===== config.mk =====
export PLATFORM = asap7
export DESIGN_NAME = instr_fetch
export DESIGN_NICKNAME = d
export VERILOG_FILES = /design/src/rtl/cpu_pkg.sv /design/src/rtl/instr_fetch.sv
export SDC_FILE = /design/constraint.sdc
export NUM_CORES = 1
export LEC_CHECK = 0
export BUFFER_PORTS_ARGS = -buffer_cell BUFx2_ASAP7_75t_R
export CORE_ASPECT_RATIO = 1.1
export CORE_MARGIN = 1
export CORE_UTILIZATION = 45
export CORNER = WC
export CTS_BUF_LIST = BUFx4_ASAP7_75t_R BUFx8_ASAP7_75t_R BUFx16f_ASAP7_75t_R
export CTS_CLUSTER_SIZE = 10
export DETAILED_ROUTE_END_ITERATION = 7
export PLACE_DENSITY_LB_ADDON = 0.2
export SLEW_MARGIN = 20
export SYNTH_ARGS = -nofsm -noshare
export SYNTH_HDL_FRONTEND = slang
export SYNTH_SLANG_ARGS = --single-unit

===== constraint.sdc =====
# times in ps, capacitances in fF
create_clock -name clk -period 575 [get_ports clk]
set_input_delay 115 -clock clk [delete_from_list [all_inputs] [get_ports clk]]
set_output_delay 115 -clock clk [all_outputs]
set_load 3 [all_outputs]

===== src/rtl/cpu_pkg.sv =====
// Shared CPU definitions: fetch FSM states, instruction register-field positions
// and the program-counter increment.
package cpu_pkg;

    typedef enum logic [1:0] {
        FS_IDLE  = 2'd0,
        FS_BUSY  = 2'd1,
        FS_FLUSH = 2'd2
    } fetch_state_t;

    localparam int REG_FIELD_W = 4;
    localparam int RN_LSB      = 16;
    localparam int RD_LSB      = 12;
    localparam int RS_LSB      = 8;
    localparam int RM_LSB      = 0;

    localparam logic [31:0] PC_INC = 32'd4;

endpackage


===== src/rtl/instr_fetch.sv =====
// Instruction fetch unit: a single-entry instruction register fed by a
// request/ack memory port, with branch redirect and discard of in-flight data.
module instr_fetch
    import cpu_pkg::*;
#(
    parameter logic [31:0] RESET_PC = 32'h0000_0000
) (
    input  logic        clk,
    input  logic        rst_n,
    output logic        imem_req,
    output logic [31:0] imem_addr,
    input  logic        imem_ack,
    input  logic [31:0] imem_rdata,
    input  logic        stall,
    input  logic        branch_taken,
    input  logic [31:0] branch_target,
    output logic        IR_valid,
    output logic [31:0] IR,
    output logic [3:0]  IR_addr_Rn,
    output logic [3:0]  IR_addr_Rd,
    output logic [3:0]  IR_addr_Rs,
    output logic [3:0]  IR_addr_Rm,
    output logic [31:0] PC_next,
    output logic [31:0] pc_r15
);

    fetch_state_t state_q, state_d;
    logic [31:0]  pc_q, pc_d;
    logic [31:0]  pc_ir_q, pc_ir_d;
    logic [31:0]  ir_q, ir_d;
    logic         ir_valid_q, ir_valid_d;
    logic         imem_req_q, imem_req_d;
    logic         consume;

    always_ff @(posedge clk or negedge rst_n) begin
        if (!rst_n) begin
            state_q    <= FS_IDLE;
            pc_q       <= RESET_PC;
            pc_ir_q    <= RESET_PC;
            ir_q       <= 32'd0;
            ir_valid_q <= 1'b0;
            imem_req_q <= 1'b0;
        end else begin
            state_q    <= state_d;
            pc_q       <= pc_d;
            pc_ir_q    <= pc_ir_d;
            ir_q       <= ir_d;
            ir_valid_q <= ir_valid_d;
            imem_req_q <= imem_req_d;
        end
    end

    always_comb begin
        state_d    = state_q;
        pc_d       = pc_q;
        pc_ir_d    = pc_ir_q;
        ir_d       = ir_q;
        ir_valid_d = ir_valid_q;
        consume    = ir_valid_q && !stall && !branch_taken;

        if (consume) begin
            ir_valid_d = 1'b0;
        end

        // A new fetch is only issued when the IR slot is empty or being
        // consumed, so an accepted ack never overwrites a live instruction.
        case (state_q)
            FS_IDLE: begin
                if (!branch_taken && (!ir_valid_q || consume)) begin
                    state_d = FS_BUSY;
                end
            end
            FS_BUSY: begin
                if (branch_taken) begin
                    state_d = imem_ack ? FS_IDLE : FS_FLUSH;
                end else if (imem_ack) begin
                    ir_d       = imem_rdata;
                    pc_ir_d    = pc_q;
                    pc_d       = pc_q + PC_INC;
                    ir_valid_d = 1'b1;
                    state_d    = FS_IDLE;
                end
            end
            FS_FLUSH: begin
                if (imem_ack) begin
                    state_d = FS_IDLE;
                end
            end
            default: state_d = FS_IDLE;
        endcase

        // Redirect wins over stall and over any returning data.
        if (branch_taken) begin
            pc_d       = branch_target;
            ir_valid_d = 1'b0;
        end

        imem_req_d = (state_d != FS_IDLE);
    end

    assign imem_req   = imem_req_q;
    assign imem_addr  = pc_q;
    assign IR_valid   = ir_valid_q;
    assign IR         = ir_q;
    assign IR_addr_Rn = ir_q[RN_LSB +: REG_FIELD_W];
    assign IR_addr_Rd = ir_q[RD_LSB +: REG_FIELD_W];
    assign IR_addr_Rs = ir_q[RS_LSB +: REG_FIELD_W];
    assign IR_addr_Rm = ir_q[RM_LSB +: REG_FIELD_W];
    assign PC_next    = pc_ir_q + PC_INC;
    assign pc_r15     = pc_ir_q + (PC_INC << 1);

endmodule

==> run_results.csv, run 1 <==
group,metric,value,unit
outcome,status,"finished, violations left",
outcome,violations,"negative setup slack",
logic_synthesis,yosysWarnings,1,
critical_path,worst_setup_path_start_kind,"flop",
cells_and_area,finish.instance_area,117,µm²
global_routing,grt_pass1_wl,3.27,mm
drt,wl,2.07,mm
cells_and_area,final_core_util,0.605,
clock_network,cts.htree.levels,3,
logic_synthesis,ys_seq_area_frac,0.429,
timing,max_slew_margin,0.399,
critical_path,max_stage_delay,113,ps
die,num_rows,54,
pwr,power.density,5550,nW/µm²
die,die_h,16.7,µm
timing,fin_crit,683,ps
logic_synthesis,synthFlopType,"DFFASRHQNx1",
clock_network,cts_tree,"done",
drt,drc,0,
clock_network,clk_pin_slew,49,ps
logic_synthesis,synth_top_cell_by_area,"DFFASRHQNx1",
placement,postPlaceCellArea,112,µm²
timing,setup_viol,49,
pwr,vdd_drop_max,1.61,mV
critical_path,r2r_start,"imem_addr[5]",
critical_path,arrival,568,ps
cells_and_area,nNetsFinal,1055,
clock_network,cts.sink_count,100,
pwr,cellLeakagePower,1.19,µW
placement,hpwl,1.62,mm
logic_synthesis,netlist_area,88.3,µm²
logic_synthesis,synth_common_cells,"DFFASRHQNx1, INVx1, AND2x2",
pwr,power,651,µW
logic_synthesis,synth_most_common_cell,"DFFASRHQNx1",
critical_path,crit_slowest_cell,"DFFASRHQNx1",
hold_path,hp-class,"in2async",
logic_synthesis,synth_area_leaders,"DFFASRHQNx1, AND2x2, AO21x1, XOR2x2, BUFx2",
clock_network,cts_buffers,9,
critical_path,startpoint,"pc_ir_q[13]",
clock_network,insertion_delay,98,ps
die,die-area,256,µm²
timing,period_share,1.19,
critical_path,crit_path_end_kind,"primary output",
logic_synthesis,synth_seq_cells,100,
critical_path,worst_ep_required_time,460,ps
logic_synthesis,synth_top_area_share,0.429,
die,coreArea,194,µm²
logic_synthesis,synth_cells,649,
critical_path,worstSetupPathType,"reg2out",
cells_and_area,diodes,0,
clock_network,clockBufferDepth,2,
timing,worst_pin_slew,192,ps
timing,fmax,1460,MHz
global_routing,grt_max_degree,63,
die,io-pin-count,215,
timing,timing.final.ws_setup,-108,ps
logic_synthesis,ys_types,27,
die,dieWidth,15.4,µm
global_routing,overflow,0,
drt,drt_iter0_markers,165,
drt,avgViaCountPerCell,6.34,
die,initial_core_util,0.456,
run,drv_cap,0,
clock_network,root_buffer,"BUFx4",
placement,place.port_buffers,214,
global_routing,grt_pass1_vias,6587,
cells_and_area,layout-drive-gt1-share,0.490,
global_routing,track_usage,0.0992,
cells_and_area,syn_to_final_growth,32.7,%
drt,vias,6966,
drt,wl_per_cell,1.88,µm
cells_and_area,fill_cells,1059,
logic_synthesis,syn_area_per_cell,0.136,µm²
timing,skew,8.32,ps
critical_path,cp_cell_sequence,"OR5x1 > OR3x2 > OR4x1 > OR3x1 > XOR2x2 > BUFx6f",
logic_synthesis,async_flop_share,1.00,
critical_path,worstPathMaxFanout,4,
placement,gp_congestion,0.573,
timing,final-hold-violation-count,0,
timing,grt_setup_unrepaired,"yes",
timing,finalMaxSlewViolations,0,
drt,ant_nets,0,
drt,dr.pass1.iters,3,
[sequential cells by signal (all words and copies together) (netlist names)]
signal,cells
imem_req,1
IR,32
pc_ir_q,32
IR_valid,1
imem_addr,32
state_q,2
[metrics by stage]
step	hold WS (ps)	TNS, ps	worst slack (ps)	instances
6_report	9.16	-3769	-108	1099
5_1_grt	1.15	-4912	-135	1099
4_1_cts	34.1	-4122	-119	1097
3_5_place_dp	102	-10.3	-9.75	1071
3_3_place_gp	102	-7.88	-7.88	1071
2_1_floorplan	86.8	-741	-71.6	748
[logic make-up (layout without fill, tap and decap cells)]
family,after synthesis,in the layout,synth area share
simple gates,219,219,0.228
buf+inv,142,385,0.0921
compound gates,131,131,0.148
flops,100,100,0.429
xor+xnor,56,56,0.102
other cells,1,100,0.000495
[critical path, delay by kind of cell, from the launching register on]
kind	cells	cell delay, ps
xor gates and xnor gates	1	56
buffers and inverters	1	26
DFF	1	113
and+or+nand+nor	4	275
[path summary, 6_finish.rpt]
kind | to | slack (ps) | cells after the start
max | PC_next[28] | -108 | 6
min | IR[24] | 9 | 1
max reg2reg | imem_addr[16] | 42 | 5
min reg2reg | IR[5] | 101 | 2
max in group asynchronous | pc_ir_q[23] | 425 | 3
min in group clk | imem_addr[11] | 37 | 2
[cell type report]
type / instances / area (µm²) / area share
Multi-Input combinational cell: 406 / 42.5 / 0.362
Sequential cell: 100 / 37.9 / 0.323
Timing Repair Buffer: 290 / 24.0 / 0.204
Tie cell: 100 / 4.37 / 0.0373
Inverter: 79 / 3.50 / 0.0299
Tap cell: 108 / 3.15 / 0.0269
Clock buffer: 10 / 1.09 / 0.00933
Clock inverter: 6 / 0.773 / 0.00659
[layout by cell type, fill, tap and decap left out]
master        count
INVx2             3
INVx6             1
NOR2x2            2
BUFx3            18
AOI22x1           1
NOR3x1            1
XOR2x2           29
OA21x2           40
BUFx2           241
OR2x2            15
BUFx16f           2
INVx4             3
OR4x1            30
XNOR2x2          24
BUFx4            10
CKINVDCx5p33      1
AND3x1            9
TIEHIx1         100
NAND2x1          35
AND2x2           64
AO32x1            3
DFFASRHQNx1     100
BUFx6f           28
OR3x1            36
BUFx8             1
INVx3             1
AND4x1            1
XNOR2x1           3
OR5x1            16
INVx1            76
AOI221x1          1
OA211x2           1
NOR2x1            8
AO21x1           60
OR3x2             1
AOI21x1           6
OAI21x1          19
OR2x6             1
[where the power goes]
| group | internal, µW | switching [µW] | leakage (µW) |
|---|---|---|---|
| clock | 31.7 | 57.1 | 0.0275 |
| combinational | 174 | 180 | 0.922 |
| sequential | 186 | 20.6 | 0.244 |
| total | 392 | 258 | 1.19 |
[metal layers]
layer	wire, µm	share of wire	GRT usage
M4	223	0.11	0.0320
M3	975	0.47	0.194
M7	0	0	0
M5	138	0.067	0.0433
M6	0	0	0
M2	733	0.35	0.220
[what timing repair did]
action / CTS / global route
hold buffers: 0 / 0
setup buffers: 10 / 1
endpoints found under the setup margin: 48 / 49
pin swaps: 22 / 10
resized for setup: 62 / 3
Power figures use the tool's default switching activity.
==> run 2, diff against run 1 <==
--- a/constraint.sdc
+++ b/constraint.sdc
@@ -4,2 +4,2 @@
 set_output_delay 115 -clock clk [all_outputs]
-set_load 3 [all_outputs]
+set_load 5 [all_outputs]
==> run 2 against run 1 <==
  * The flow still finishes with violations (negative setup slack)
  * Final area grew 0.78%
  * Clock power is essentially flat
  * Flip-flop and latch count is the same
  * Via count grew 0.93%
  * Final cell count is essentially flat
==> run_results.csv, run 2 (synthesis results as in run 1) <==
group,metric,value,unit
critical_path,cpMostUsedCell,"OR3x1",
hold_path,hp-class,"in2reg",
placement,place.port_buffers,214,
cells_and_area,layout-drive-gt1-share,0.493,
outcome,violations,"negative setup slack",
timing,max_slew_margin,0.263,
clock_network,cts.htree.levels,3,
clock_network,clk_pin_slew,46,ps
die,die-area,256,µm²
critical_path,crit_family,"simple AND/OR/NAND/NOR gates",
timing,fin_crit,686,ps
critical_path,r2r_cells,5,
timing,setup_viol,48,
timing,fmax,1460,MHz
drt,drt_iter0_markers,169,
hold_path,worstHoldPathCells,2,
global_routing,grt_pass1_wl,3.24,mm
die,dieWidth,15.4,µm
hold_path,hold_end,"imem_addr[17]",
pwr,power.density,6150,nW/µm²
die,initial_core_util,0.456,
drt,ant_nets,0,
outcome,status,"finished, violations left",
placement,hpwl,1.62,mm
drt,avgViaCountPerCell,6.40,
clock_network,root_buffer,"BUFx4",
drt,drc,0,
timing,worst_pin_slew,236,ps
drt,dr.pass1.iters,4,
placement,postPlaceCellArea,112,µm²
placement,place_ws,-13.9,ps
drt,vias,7031,
global_routing,track_usage,0.0991,
critical_path,cp_cell_sequence,"OR5x1 > OR3x1 > OR4x1 > OR3x1 > XOR2x2 > BUFx6f",
critical_path,worst_setup_path_start_kind,"flop",
timing,finalMaxSlewViolations,0,
critical_path,max_stage_delay,99,ps
clock_network,cts.sink_count,100,
cells_and_area,final_cell_mix,"BUFx2, DFFASRHQNx1, TIEHIx1",
cells_and_area,layout_commonest_cell,"BUFx2",
clock_network,clockBufferDepth,2,
clock_network,cts_buffers,9,
global_routing,grt_pass1_vias,6538,
critical_path,path_buf_inv,1,
die,coreArea,194,µm²
critical_path,worstSetupPathType,"reg2out",
critical_path,worstPathMaxFanout,5,
cells_and_area,syn_to_final_growth,33.8,%
critical_path,arrival,571,ps
global_routing,overflow,0,
run,drv_cap,0,
cells_and_area,nNetsFinal,1054,
placement,gp_congestion,0.562,
timing,skew,8.43,ps
cells_and_area,finish.instance_area,118,µm²
cells_and_area,final_core_util,0.610,
die,num_rows,54,
drt,wl,2.08,mm
critical_path,r2r_end,"imem_addr[16]",
die,io-pin-count,215,
critical_path,crit_path_end_kind,"primary output",
timing,grt_setup_unrepaired,"yes",
pwr,power,726,µW
timing,finalSetupTns,-3633,ps
critical_path,crit_slowest_cell,"DFFASRHQNx1",
clock_network,cts_tree,"done",
clock_network,insertion_delay,99,ps
timing,final-hold-violation-count,0,
hold_path,min-delay-start,"branch_target[17]",
critical_path,worst_ep_required_time,460,ps
die,die_h,16.7,µm
drt,wl_per_cell,1.89,µm
global_routing,grt_max_degree,59,
cells_and_area,fill_cells,1101,
cells_and_area,diodes,0,
critical_path,r2r_start,"imem_addr[5]",
critical_path,rrSetupSlack,45,ps
timing,period_share,1.19,
timing,timing.final.ws_setup,-111,ps
pwr,cellLeakagePower,1.22,µW
pwr,vdd_drop_max,1.97,mV
run 2: worst max-delay path by stage:
stage	endpoint	cells after the start	from	slack [ps]
3_5_place_dp	PC_next[31]	6	pc_ir_q[6]	-14
4_1_cts	pc_r15[31]	6	pc_ir_q[5]	-119
6_report	pc_r15[31]	6	pc_ir_q[3]	-111
2_1_floorplan	PC_next[31]	6	pc_ir_q[3]	-98
3_3_place_gp	PC_next[31]	6	pc_ir_q[7]	-17
5_1_grt	PC_next[31]	6	pc_ir_q[3]	-132
run 2: worst reg2reg max path: stages, from the launching register on:
cell	delay, ps
DFFASRHQNx1	106
OR5x1	100
OR4x1	130
OR5x1	93
XNOR2x2	46
AO21x1	28
run 2: repair_timing:
action / 4_1_cts / 5_1_grt
hold buffers: 0 / 0
setup endpoints to repair: 48 / 52
pin swaps: 20 / 30
resized for setup: 110 / 31
setup buffers: 7 / 5
run 2: cell type report:
cell class	count	area, µm²	area share
clock buffer	10	1.09	0.00926
clock inverter	6	0.583	0.00494
inverter	79	3.50	0.0296
multi-input combinational	406	43.0	0.364
sequential	100	37.9	0.321
tap	108	3.15	0.0267
tie	100	4.37	0.0370
timing repair buffer	289	24.5	0.208
run 2: report_power, final:
| group | internal, µW | switching, µW |
|---|---|---|
| clock network | 31.9 | 57.0 |
| logic | 193 | 237 |
| registers | 186 | 20.0 |
run 2: per-layer routing:
| layer | vias to the layer above | routed length (µm) | track usage |
|---|---|---|---|
| M7 | - | 0 | 0 |
| M6 | 0 | 0 | 0 |
| M5 | 2 | 107 | 0.0362 |
| M4 | 139 | 210 | 0.0305 |
| M3 | 447 | 984 | 0.190 |
| M2 | 3772 | 776 | 0.233 |
| M1 | 2671 | - | - |
run 2: per-stage QoR:
| stage | std cells | hold WS (ps) |
|---|---|---|
| 6_report | 1098 | 37.5 |
| 5_1_grt | 1098 | 29.2 |
| 4_1_cts | 1094 | 34.0 |
| 3_5_place_dp | 1071 | 102 |
| 3_3_place_gp | 1071 | 102 |
| 2_1_floorplan | 748 | 86.8 |
==> run 3, diff against run 2 <==
- clock period: 575 -> 740 ps (I/O delays scaled with it)
==> run 3 against run 2 <==
  * The run now ends clean
  * Non-clock buffer count shrank 28
  * Count of clock-buffer cells in the layout grew 1
  * Clock skew shrank 1.0 ps
  * Critical path depth is the same
==> run_results.csv, run 3 (synthesis results as in run 1) <==
group,metric,value,unit
drt,drt_iter0_markers,173,
timing,finalMaxSlewViolations,0,
clock_network,cts_tree,"done",
critical_path,worst_ep_required_time,592,ps
clock_network,clk_pin_slew,45,ps
cells_and_area,fill_cells,1131,
global_routing,grt_pass1_vias,6362,
placement,post-place-cells,1033,
critical_path,arrival,585,ps
drt,ant_nets,0,
timing,final-hold-violation-count,0,
drt,dr.pass1.iters,4,
timing,fin_crit,733,ps
critical_path,worst_setup_path_start_kind,"flop",
drt,wl_per_cell,1.92,µm
placement,hpwl,1.57,mm
cells_and_area,diodes,0,
timing,grt_setup_unrepaired,"yes",
cells_and_area,layout-drive-gt1-share,0.471,
global_routing,overflow,0,
clock_network,insertion_delay,97,ps
cells_and_area,final_cell_mix,"BUFx2, DFFASRHQNx1, TIEHIx1",
outcome,status,"completed",
drt,avgViaCountPerCell,6.41,
drt,vias,6849,
timing,worst_pin_slew,233,ps
global_routing,grt_max_degree,63,
clock_network,clockBufferDepth,2,
critical_path,rrSetupSlack,147,ps
die,num_rows,54,
cells_and_area,fin_cells,1069,
die,coreArea,194,µm²
run,drv_cap,0,
global_routing,track_usage,0.0965,
timing,max_slew_margin,0.271,
drt,drc,0,
timing,skew,7.39,ps
die,dieWidth,15.4,µm
timing,fmax,1360,MHz
critical_path,worstPathMaxFanout,5,
clock_network,cts.sink_count,100,
clock_network,cts_buffers,9,
critical_path,crit_path_end_kind,"primary output",
die,die-area,256,µm²
pwr,vdd_drop_max,1.39,mV
die,io-pin-count,215,
cells_and_area,nNetsFinal,1026,
cells_and_area,final_core_util,0.585,
clock_network,postCtsHoldBufs,0,
pwr,cellLeakagePower,1.11,µW
timing,setup_viol,0,
clock_network,cts.htree.levels,3,
critical_path,worstSetupPathType,"reg2out",
die,die_h,16.7,µm
global_routing,grt_pass1_wl,3.17,mm
placement,gp_congestion,0.571,
timing,period_share,0.991,
placement,place.port_buffers,214,
hold_path,hp-class,"in2async",
cells_and_area,layout_commonest_cell,"BUFx2",
cells_and_area,syn_to_final_growth,28.2,%
pwr,power.density,4690,nW/µm²
clock_network,root_buffer,"BUFx4",
drt,wl,2.06,mm
die,initial_core_util,0.456,
==> run 3: power by group <==
group / total, µW / leakage [µW] / internal, µW / switching, µW
combinational: 299 / 0.836 / 126 / 172
sequential: 166 / 0.244 / 144 / 21.2
clock: 66.3 / 0.0257 / 26.0 / 40.2
total: 531 / 1.11 / 296 / 234
==> run 3: critical path, stage by stage, from the launching register on <==
cell and delay, ps:
DFFASRHQNx1 102, OR5x1 96, OR3x1 59, OR4x2 81
OR4x1 65, XOR2x2 54, BUFx6f 28
==> run 3: worst paths after layout <==
path	end	depth (start not counted)	start
max reg2reg	imem_addr[12]	6	imem_addr[2]
max in group asynchronous	imem_addr[19]	4	rst_n
min reg2reg	IR[5]	2	IR[5]
max	PC_next[31]	6	pc_ir_q[3]
min	IR[24]	1	rst_n
min in group clk	imem_addr[17]	2	branch_target[17]
==> run 3: area by class of cell <==
type                       count  area (µm²)  share of cell area
tie                          100        4.37              0.0386
sequential                   100        37.9               0.335
multi-input combinational    406        42.4               0.374
timing repair buffer         261        20.4               0.180
tap                          108        3.15              0.0278
clock inverter                 4       0.292             0.00257
clock buffer                  11        1.27              0.0112
inverter                      79        3.47              0.0306
==> run 3: what timing repair did <==
action | 4_1_cts | 5_1_grt
pin swaps | 5 | 13
resized for setup | 3 | 26
setup buffers | 11 | 8
hold endpoints to repair | 0 | 0
endpoints found under the setup margin | 13 | 17
==> run 3: per-layer routing <==
metal  wire length [µm]  up-vias  GRT usage
M7                    0        -          0
M6                    0        0          0
M5                  127        2     0.0394
M4                  228      143     0.0378
M3                  953      445      0.181
M2                  745     3643      0.220
M1                    -     2616          -
==> run 3: stage by stage <==
| step | hold slack, ps | power [µW] | setup TNS, ps | worst slack, ps | cell area (µm²) |
|---|---|---|---|---|---|
| CTS | 70.7 | 529 | 0 | 1.69 | 111 |
| detailed placement | 102 | 460 | 0 | 59.3 | 109 |
| global route | 33.3 | 549 | -47.1 | -11.5 | 113 |
| global placement | 102 | 459 | 0 | 60.4 | 109 |
| finish | 42.8 | 531 | 0 | 6.94 | 113 |
| floorplan | 100 | 389 | 0 | 33.8 | 92.7 |
